`src/rtl/lbist_pkg.sv`:
```
// rtl/lbist_pkg.sv - shared state encoding, default constants and MISR step for the logic-BIST engine
package lbist_pkg;

    typedef enum logic [1:0] {IDLE, RUN, CMP, DONE} state_t;

    localparam int          MISR_W   = 16;
    localparam logic [15:0] DEF_POLY = 16'h1021;
    localparam logic [3:0]  DEF_TAPS = 4'b1100;
    localparam logic [3:0]  DEF_SEED = 4'b0001;

    // One MISR clock: shift left, fold the shifted-out bit through the polynomial, inject the response.
    function automatic logic [MISR_W-1:0] misr_next(input logic [MISR_W-1:0] sig,
                                                    input logic [MISR_W-1:0] poly,
                                                    input logic [MISR_W-1:0] din);
        return {sig[MISR_W-2:0], 1'b0} ^ ({MISR_W{sig[MISR_W-1]}} & poly) ^ din;
    endfunction

endpackage

```
`src/rtl/lbist_engine_if.sv`:
```
// rtl/lbist_engine_if.sv - control/status and CUT pattern/response bundle of the logic-BIST engine
interface lbist_engine_if #(
    parameter int PI_W  = 4,
    parameter int PO_W  = 1,
    parameter int SIG_W = 16,
    parameter int IDX_W = 4
);
    logic             start;
    logic [PI_W-1:0]  cut_pi;
    logic [PO_W-1:0]  cut_po;
    logic             busy;
    logic             done;
    logic             pass;
    logic [SIG_W-1:0] signature;
    logic [IDX_W-1:0] pat_idx;

    modport slave  (input  start, cut_po,
                    output cut_pi, busy, done, pass, signature, pat_idx);
    modport master (output start, cut_po,
                    input  cut_pi, busy, done, pass, signature, pat_idx);
endinterface

```
`src/rtl/lbist_lfsr.sv`:
```
// rtl/lbist_lfsr.sv - Fibonacci pattern LFSR with synchronous seed load
module lbist_lfsr #(
    parameter int              PI_W = 4,
    parameter logic [PI_W-1:0] TAPS = 4'b1100,
    parameter logic [PI_W-1:0] SEED = 4'b0001
) (
    input  logic            clk,
    input  logic            rst_n,
    input  logic            load,
    input  logic            en,
    output logic [PI_W-1:0] q
);

    always_ff @(posedge clk or negedge rst_n) begin
        if (!rst_n) begin
            q <= SEED;
        end else if (load) begin
            q <= SEED;
        end else if (en) begin
            q <= {q[PI_W-2:0], ^(q & TAPS)};
        end
    end

endmodule

```
`src/rtl/lbist_engine.sv`:
```
// rtl/lbist_engine.sv - LFSR pattern generation, MISR compaction and golden-signature compare
module lbist_engine
    import lbist_pkg::*;
#(
    parameter int               PI_W   = 4,
    parameter int               PO_W   = 1,
    parameter int               SIG_W  = MISR_W,
    parameter logic [SIG_W-1:0] POLY   = DEF_POLY,
    parameter logic [PI_W-1:0]  TAPS   = DEF_TAPS,
    parameter logic [PI_W-1:0]  SEED   = DEF_SEED,
    parameter int               NPAT   = 15,
    parameter logic [SIG_W-1:0] GOLDEN = '0
) (
    input  logic           clk,
    input  logic           rst_n,
    lbist_engine_if.slave  bus
);

    localparam int             IDX_W = $clog2(NPAT + 1);
    localparam logic [IDX_W-1:0] LAST = IDX_W'(NPAT - 1);

    state_t           state;
    logic             run_q;
    logic             busy_q;
    logic             done_q;
    logic             pass_q;
    logic [SIG_W-1:0] misr_q;
    logic [SIG_W-1:0] po_ext;
    logic [IDX_W-1:0] idx_q;
    logic [PI_W-1:0]  lfsr_q;
    logic             lfsr_load;
    logic             lfsr_en;

    assign lfsr_load = bus.start && (state == IDLE || state == DONE);
    assign lfsr_en   = (state == RUN);

    lbist_lfsr #(.PI_W(PI_W), .TAPS(TAPS), .SEED(SEED)) u_lfsr (
        .clk   (clk),
        .rst_n (rst_n),
        .load  (lfsr_load),
        .en    (lfsr_en),
        .q     (lfsr_q)
    );

    always_comb begin
        po_ext             = '0;
        po_ext[PO_W-1:0]   = bus.cut_po;
    end

    // run_q is a dedicated flop so cut_pi gating never decodes the state vector combinationally.
    always_ff @(posedge clk or negedge rst_n) begin
        if (!rst_n) begin
            state  <= IDLE;
            run_q  <= 1'b0;
            busy_q <= 1'b0;
            done_q <= 1'b0;
            pass_q <= 1'b0;
            misr_q <= '0;
            idx_q  <= '0;
        end else begin
            case (state)
                IDLE, DONE: begin
                    if (bus.start) begin
                        state  <= RUN;
                        run_q  <= 1'b1;
                        busy_q <= 1'b1;
                        done_q <= 1'b0;
                        pass_q <= 1'b0;
                        misr_q <= '0;
                        idx_q  <= '0;
                    end
                end
                RUN: begin
                    misr_q <= misr_next(misr_q, POLY, po_ext);
                    idx_q  <= idx_q + 1'b1;
                    if (idx_q == LAST) begin
                        state <= CMP;
                        run_q <= 1'b0;
                    end
                end
                CMP: begin
                    state  <= DONE;
                    busy_q <= 1'b0;
                    done_q <= 1'b1;
                    pass_q <= (misr_q == GOLDEN);
                end
                default: state <= IDLE;
            endcase
        end
    end

    assign bus.cut_pi    = lfsr_q & {PI_W{run_q}};
    assign bus.busy      = busy_q;
    assign bus.done      = done_q;
    assign bus.pass      = pass_q;
    assign bus.signature = misr_q;
    assign bus.pat_idx   = idx_q;

endmodule

```
`src/flat_wrapper.sv`:
```
// flat-port wrapper written by rule: the top's interface ports become plain ports
module lbist_engine_flat import lbist_pkg::*;
#(
    parameter int               PI_W   = 4,
    parameter int               PO_W   = 1,
    parameter int               SIG_W  = MISR_W,
    parameter logic [SIG_W-1:0] POLY   = DEF_POLY,
    parameter logic [PI_W-1:0]  TAPS   = DEF_TAPS,
    parameter logic [PI_W-1:0]  SEED   = DEF_SEED,
    parameter int               NPAT   = 15,
    parameter logic [SIG_W-1:0] GOLDEN = '0
)
  (clk, rst_n, bus_start, bus_cut_po, bus_cut_pi, bus_busy, bus_done, bus_pass, bus_signature, bus_pat_idx);
  lbist_engine_if #(.PI_W(PI_W), .PO_W(PO_W), .SIG_W(SIG_W), .IDX_W(4)) bus_i ();
  input  logic clk;
  input  logic rst_n;
  input wire logic [$bits(bus_i.start)-1:0] bus_start;
  input wire logic [$bits(bus_i.cut_po)-1:0] bus_cut_po;
  output wire logic [$bits(bus_i.cut_pi)-1:0] bus_cut_pi;
  output wire logic [$bits(bus_i.busy)-1:0] bus_busy;
  output wire logic [$bits(bus_i.done)-1:0] bus_done;
  output wire logic [$bits(bus_i.pass)-1:0] bus_pass;
  output wire logic [$bits(bus_i.signature)-1:0] bus_signature;
  output wire logic [$bits(bus_i.pat_idx)-1:0] bus_pat_idx;
  assign bus_i.start = bus_start;
  assign bus_i.cut_po = bus_cut_po;
  assign bus_cut_pi = bus_i.cut_pi;
  assign bus_busy = bus_i.busy;
  assign bus_done = bus_i.done;
  assign bus_pass = bus_i.pass;
  assign bus_signature = bus_i.signature;
  assign bus_pat_idx = bus_i.pat_idx;
  lbist_engine #(.PI_W(PI_W), .PO_W(PO_W), .SIG_W(SIG_W), .POLY(POLY), .TAPS(TAPS), .SEED(SEED), .NPAT(NPAT), .GOLDEN(GOLDEN)) u_core (.clk(clk), .rst_n(rst_n), .bus(bus_i));
endmodule
```
`config.mk`:
```
export PLATFORM = asap7
export DESIGN_NAME = lbist_engine_flat
export DESIGN_NICKNAME = d
export VERILOG_FILES = /design/src/rtl/lbist_pkg.sv /design/src/rtl/lbist_engine_if.sv /design/src/rtl/lbist_lfsr.sv /design/src/rtl/lbist_engine.sv /design/src/flat_wrapper.sv
export SDC_FILE = /design/constraint.sdc
export NUM_CORES = 1
export LEC_CHECK = 0
export BUFFER_PORTS_ARGS = -buffer_cell BUFx3_ASAP7_75t_R
export CORE_MARGIN = 1
export CORE_UTILIZATION = 55
export CORNER = WC
export CTS_CLUSTER_DIAMETER = 40
export DETAILED_ROUTE_END_ITERATION = 8
export PLACE_DENSITY = 0.8
export SYNTH_ARGS = -nofsm -noshare
export SYNTH_HDL_FRONTEND = slang
export SYNTH_SLANG_ARGS = --single-unit
```
`constraint.sdc`:
```
# times in ps, capacitances in fF
create_clock -name clk -period 360 [get_ports clk]
set_clock_uncertainty 15 [all_clocks]
set_input_delay 36 -clock clk [delete_from_list [all_inputs] [get_ports clk]]
set_output_delay 36 -clock clk [all_outputs]
set_load 2 [all_outputs]
```
==> results.cfg <==
[drt]
antenna_left = 0
drt_wl_total_um = 368
wire_per_inst_um = 1.51
vias_per_cell = 5.85
drc_errors = 0
dr.pass1.iters = 3
drt-initial-drc-count = 22
vias = 1428

[pwr]
ir_worst_vdd_v = 0.00472
power_density_mw_per_mm2 = 16600
report.power.total_w = 0.000450
p_leak_nw = 253

[worst_setup_path]
critical_path_class = register to register
cp-end-kind = register
required_ps = 410
arrival_ps = 387
critPathMaxFanout = 6
r2r_start = u_core.state[0]
crit_start = u_core.state[0]
startpoint_type = register

[layout]
nets = 204
nFillCells = 186
diodes = 0
drive_above_1_share_pct = 33.0
seq_area_um2 = 11.4
area_growth_pct = 29.6
instances_no_fill = 244
multi_input_area_um2 = 7.52

[cts]
cts_tree = done
numCtsBuffers = 5
path_clk_slew_ps = 39
cts-htree-levels = 2
cts_setup_buffers = 0
worstSkewPairLatency_ps = 72
clock-root-buffer = BUFx2
clock_sinks = 30
cts_buffer_depth = 2

[yosys]
synth_flop_cell = DFFASRHQNx1
synth_top_area_cell = DFFASRHQNx1
syn_area_um2 = 21.0
yosysTopAreaCellShare_pct = 54.3
synth_cell_types = 28
synth_xor_area_share_pct = 3.83
synth-compound-area-share_pct = 21.5
ys_warn_count = 1
synth_adder_area_share_pct = 1.25
synth_seq_cells = 30
syn_avg_cell_area_um2 = 0.164
netlist_top_cells_area = DFFASRHQNx1, OAI22x1, INVx1, XNOR2x2, BUFx3
synthArstFlopShare_pct = 100
syn_inst = 128
synth-seq-area-share_pct = 54.3
yosys-top-cells-count = DFFASRHQNx1, INVx1, OAI22x1
yosysMostFrequentCell = DFFASRHQNx1
yosys.area_share.simple_pct = 9.32
synth_comb_area_leader = compound AO/OA/AOI/OAI gates

[timing]
hold_violations = 0
layout_min_cycle_time_ps = 337
timing.final.crit_share_pct = 93.6
timing.fmax_ghz = 2.97
tightest_slew_ps = 191
rsz0062_at_grt = false
maxSlewHeadroom_pct = 40.4
fin_tns_setup_ps = 0
setup_viol = 0
slew_violations = 0

[status]
status = complete, no violations

[place]
post-place-cells = 230
dp_hpwl_um = 275
port_buffers = 30
place.gp.congestion = 0.499

[floorplan]
start_util_pct = 57.8
die-area_um2 = 66.8
die_w_um = 8.17
die_height_um = 8.17
num_io_pins = 31
row_count = 22
coreArea_um2 = 36.2

[job]
cap_violations = 0

[min_path]
min-delay-start = bus_start
min_path_type = primary input to register

[global_routing]
grt-ovfl-total = 0
track_usage_pct = 7.45
grt_max_degree = 30
grt_pass1_vias = 1390
grt_pass1_wl_um = 627
## metrics by stage
stage / setup slack, ps / instance area, um2 / hold WS, ps / utilization (%)
after floorplan: 19.9 / 22.2 / -21.8 / -
after global placement: 37.4 / 26.1 / 47.7 / 72.1
after detailed placement: 32.9 / 26.1 / 48.2 / 72.1
after CTS: 25.2 / 27.1 / 7.32 / 74.9
after global routing: 20.2 / 27.1 / 2.33 / 74.9
final: 23.2 / 27.1 / 8.61 / 74.9
## cell usage in the layout, fill, tap and decap left out, types with 3 or more instances in the layout
cell type | netlist | final
BUFx3 | 5 | 30
DFFASRHQNx1 | 30 | 30
TIEHIx1 | 1 | 30
INVx1 | 25 | 25
OAI22x1 | 21 | 21
BUFx2 | 2 | 18
NAND2x1 | 5 | 5
NOR2x1 | 4 | 4
AO21x1 | 4 | 4
AND4x1 | 4 | 4
OR3x1 | 3 | 3
XNOR2x2 | 3 | 3
BUFx6f | 1 | 3
## kinds of logic (layout without fill, tap and decap cells)
| kind of cell | after synthesis | in the layout |
|---|---|---|
| AOI/OAI and AO/OA | 33 | 33 |
| xor gates and xnor gates | 5 | 5 |
| adders and majority gates | 2 | 2 |
| buffers and inverters | 36 | 79 |
| DFF | 30 | 30 |
| other | 1 | 30 |
| and+or+nand+nor | 21 | 21 |
## worst max-delay path: stages, from the launching register on
cell and delay [ps]:
DFFASRHQNx1 123, BUFx2 58, OR5x1 83, AO32x1 51
## flip-flops by register name, indices dropped and copies added (netlist names)
name and cells:
u_core.state 2, u_core.bus.done 1, u_core.bus.pat_idx 4, u_core.u_lfsr.q 4, u_core.bus.signature 16, u_core.bus.pass 1, u_core.run_q 1, u_core.bus.busy 1
## layer usage
metal | vias to the layer above | track usage [%] | wire, um
M2 | 786 | 16.2 | 132
M6 | 0 | 0 | 0
M3 | 85 | 14.1 | 182
M5 | 0 | 2.92 | 16
M4 | 18 | 3.59 | 36
M1 | 539 | - | -
M7 | - | 0 | 0
## report_power, final
group / internal (W) / switching, W
combinational: 0.000120 / 0.000119
clock: 0.0000152 / 0.0000231
sequential: 0.000125 / 0.0000468
## worst paths after layout
check / to / slack [ps] / cells after the start
worst max-delay path: u_core.run_q / 23 / 3
worst min-delay path: u_core.run_q / 9 / 3
worst max register to register: u_core.run_q / 23 / 3
worst min register to register: u_core.bus.busy / 69 / 1
max in group asynchronous: u_core.bus.pat_idx[0] / 210 / 5
min in group asynchronous: u_core.u_lfsr.q[0] / 14 / 5
## final cells by class
type,count,share of cell area (%)
Inverter,28,4.73
Sequential cell,30,41.9
Tap cell,44,4.73
Tie cell,30,4.83
Timing Repair Buffer,44,14.2
Clock buffer,7,1.88
Multi-Input combinational cell,61,27.7
## repair_timing
action | 4_1_cts | 5_1_grt
endpoints found under the hold margin | 33 | 0
resized for setup | 0 | 0
hold buffers | 7 | 0
Power figures use the tool's default switching activity.
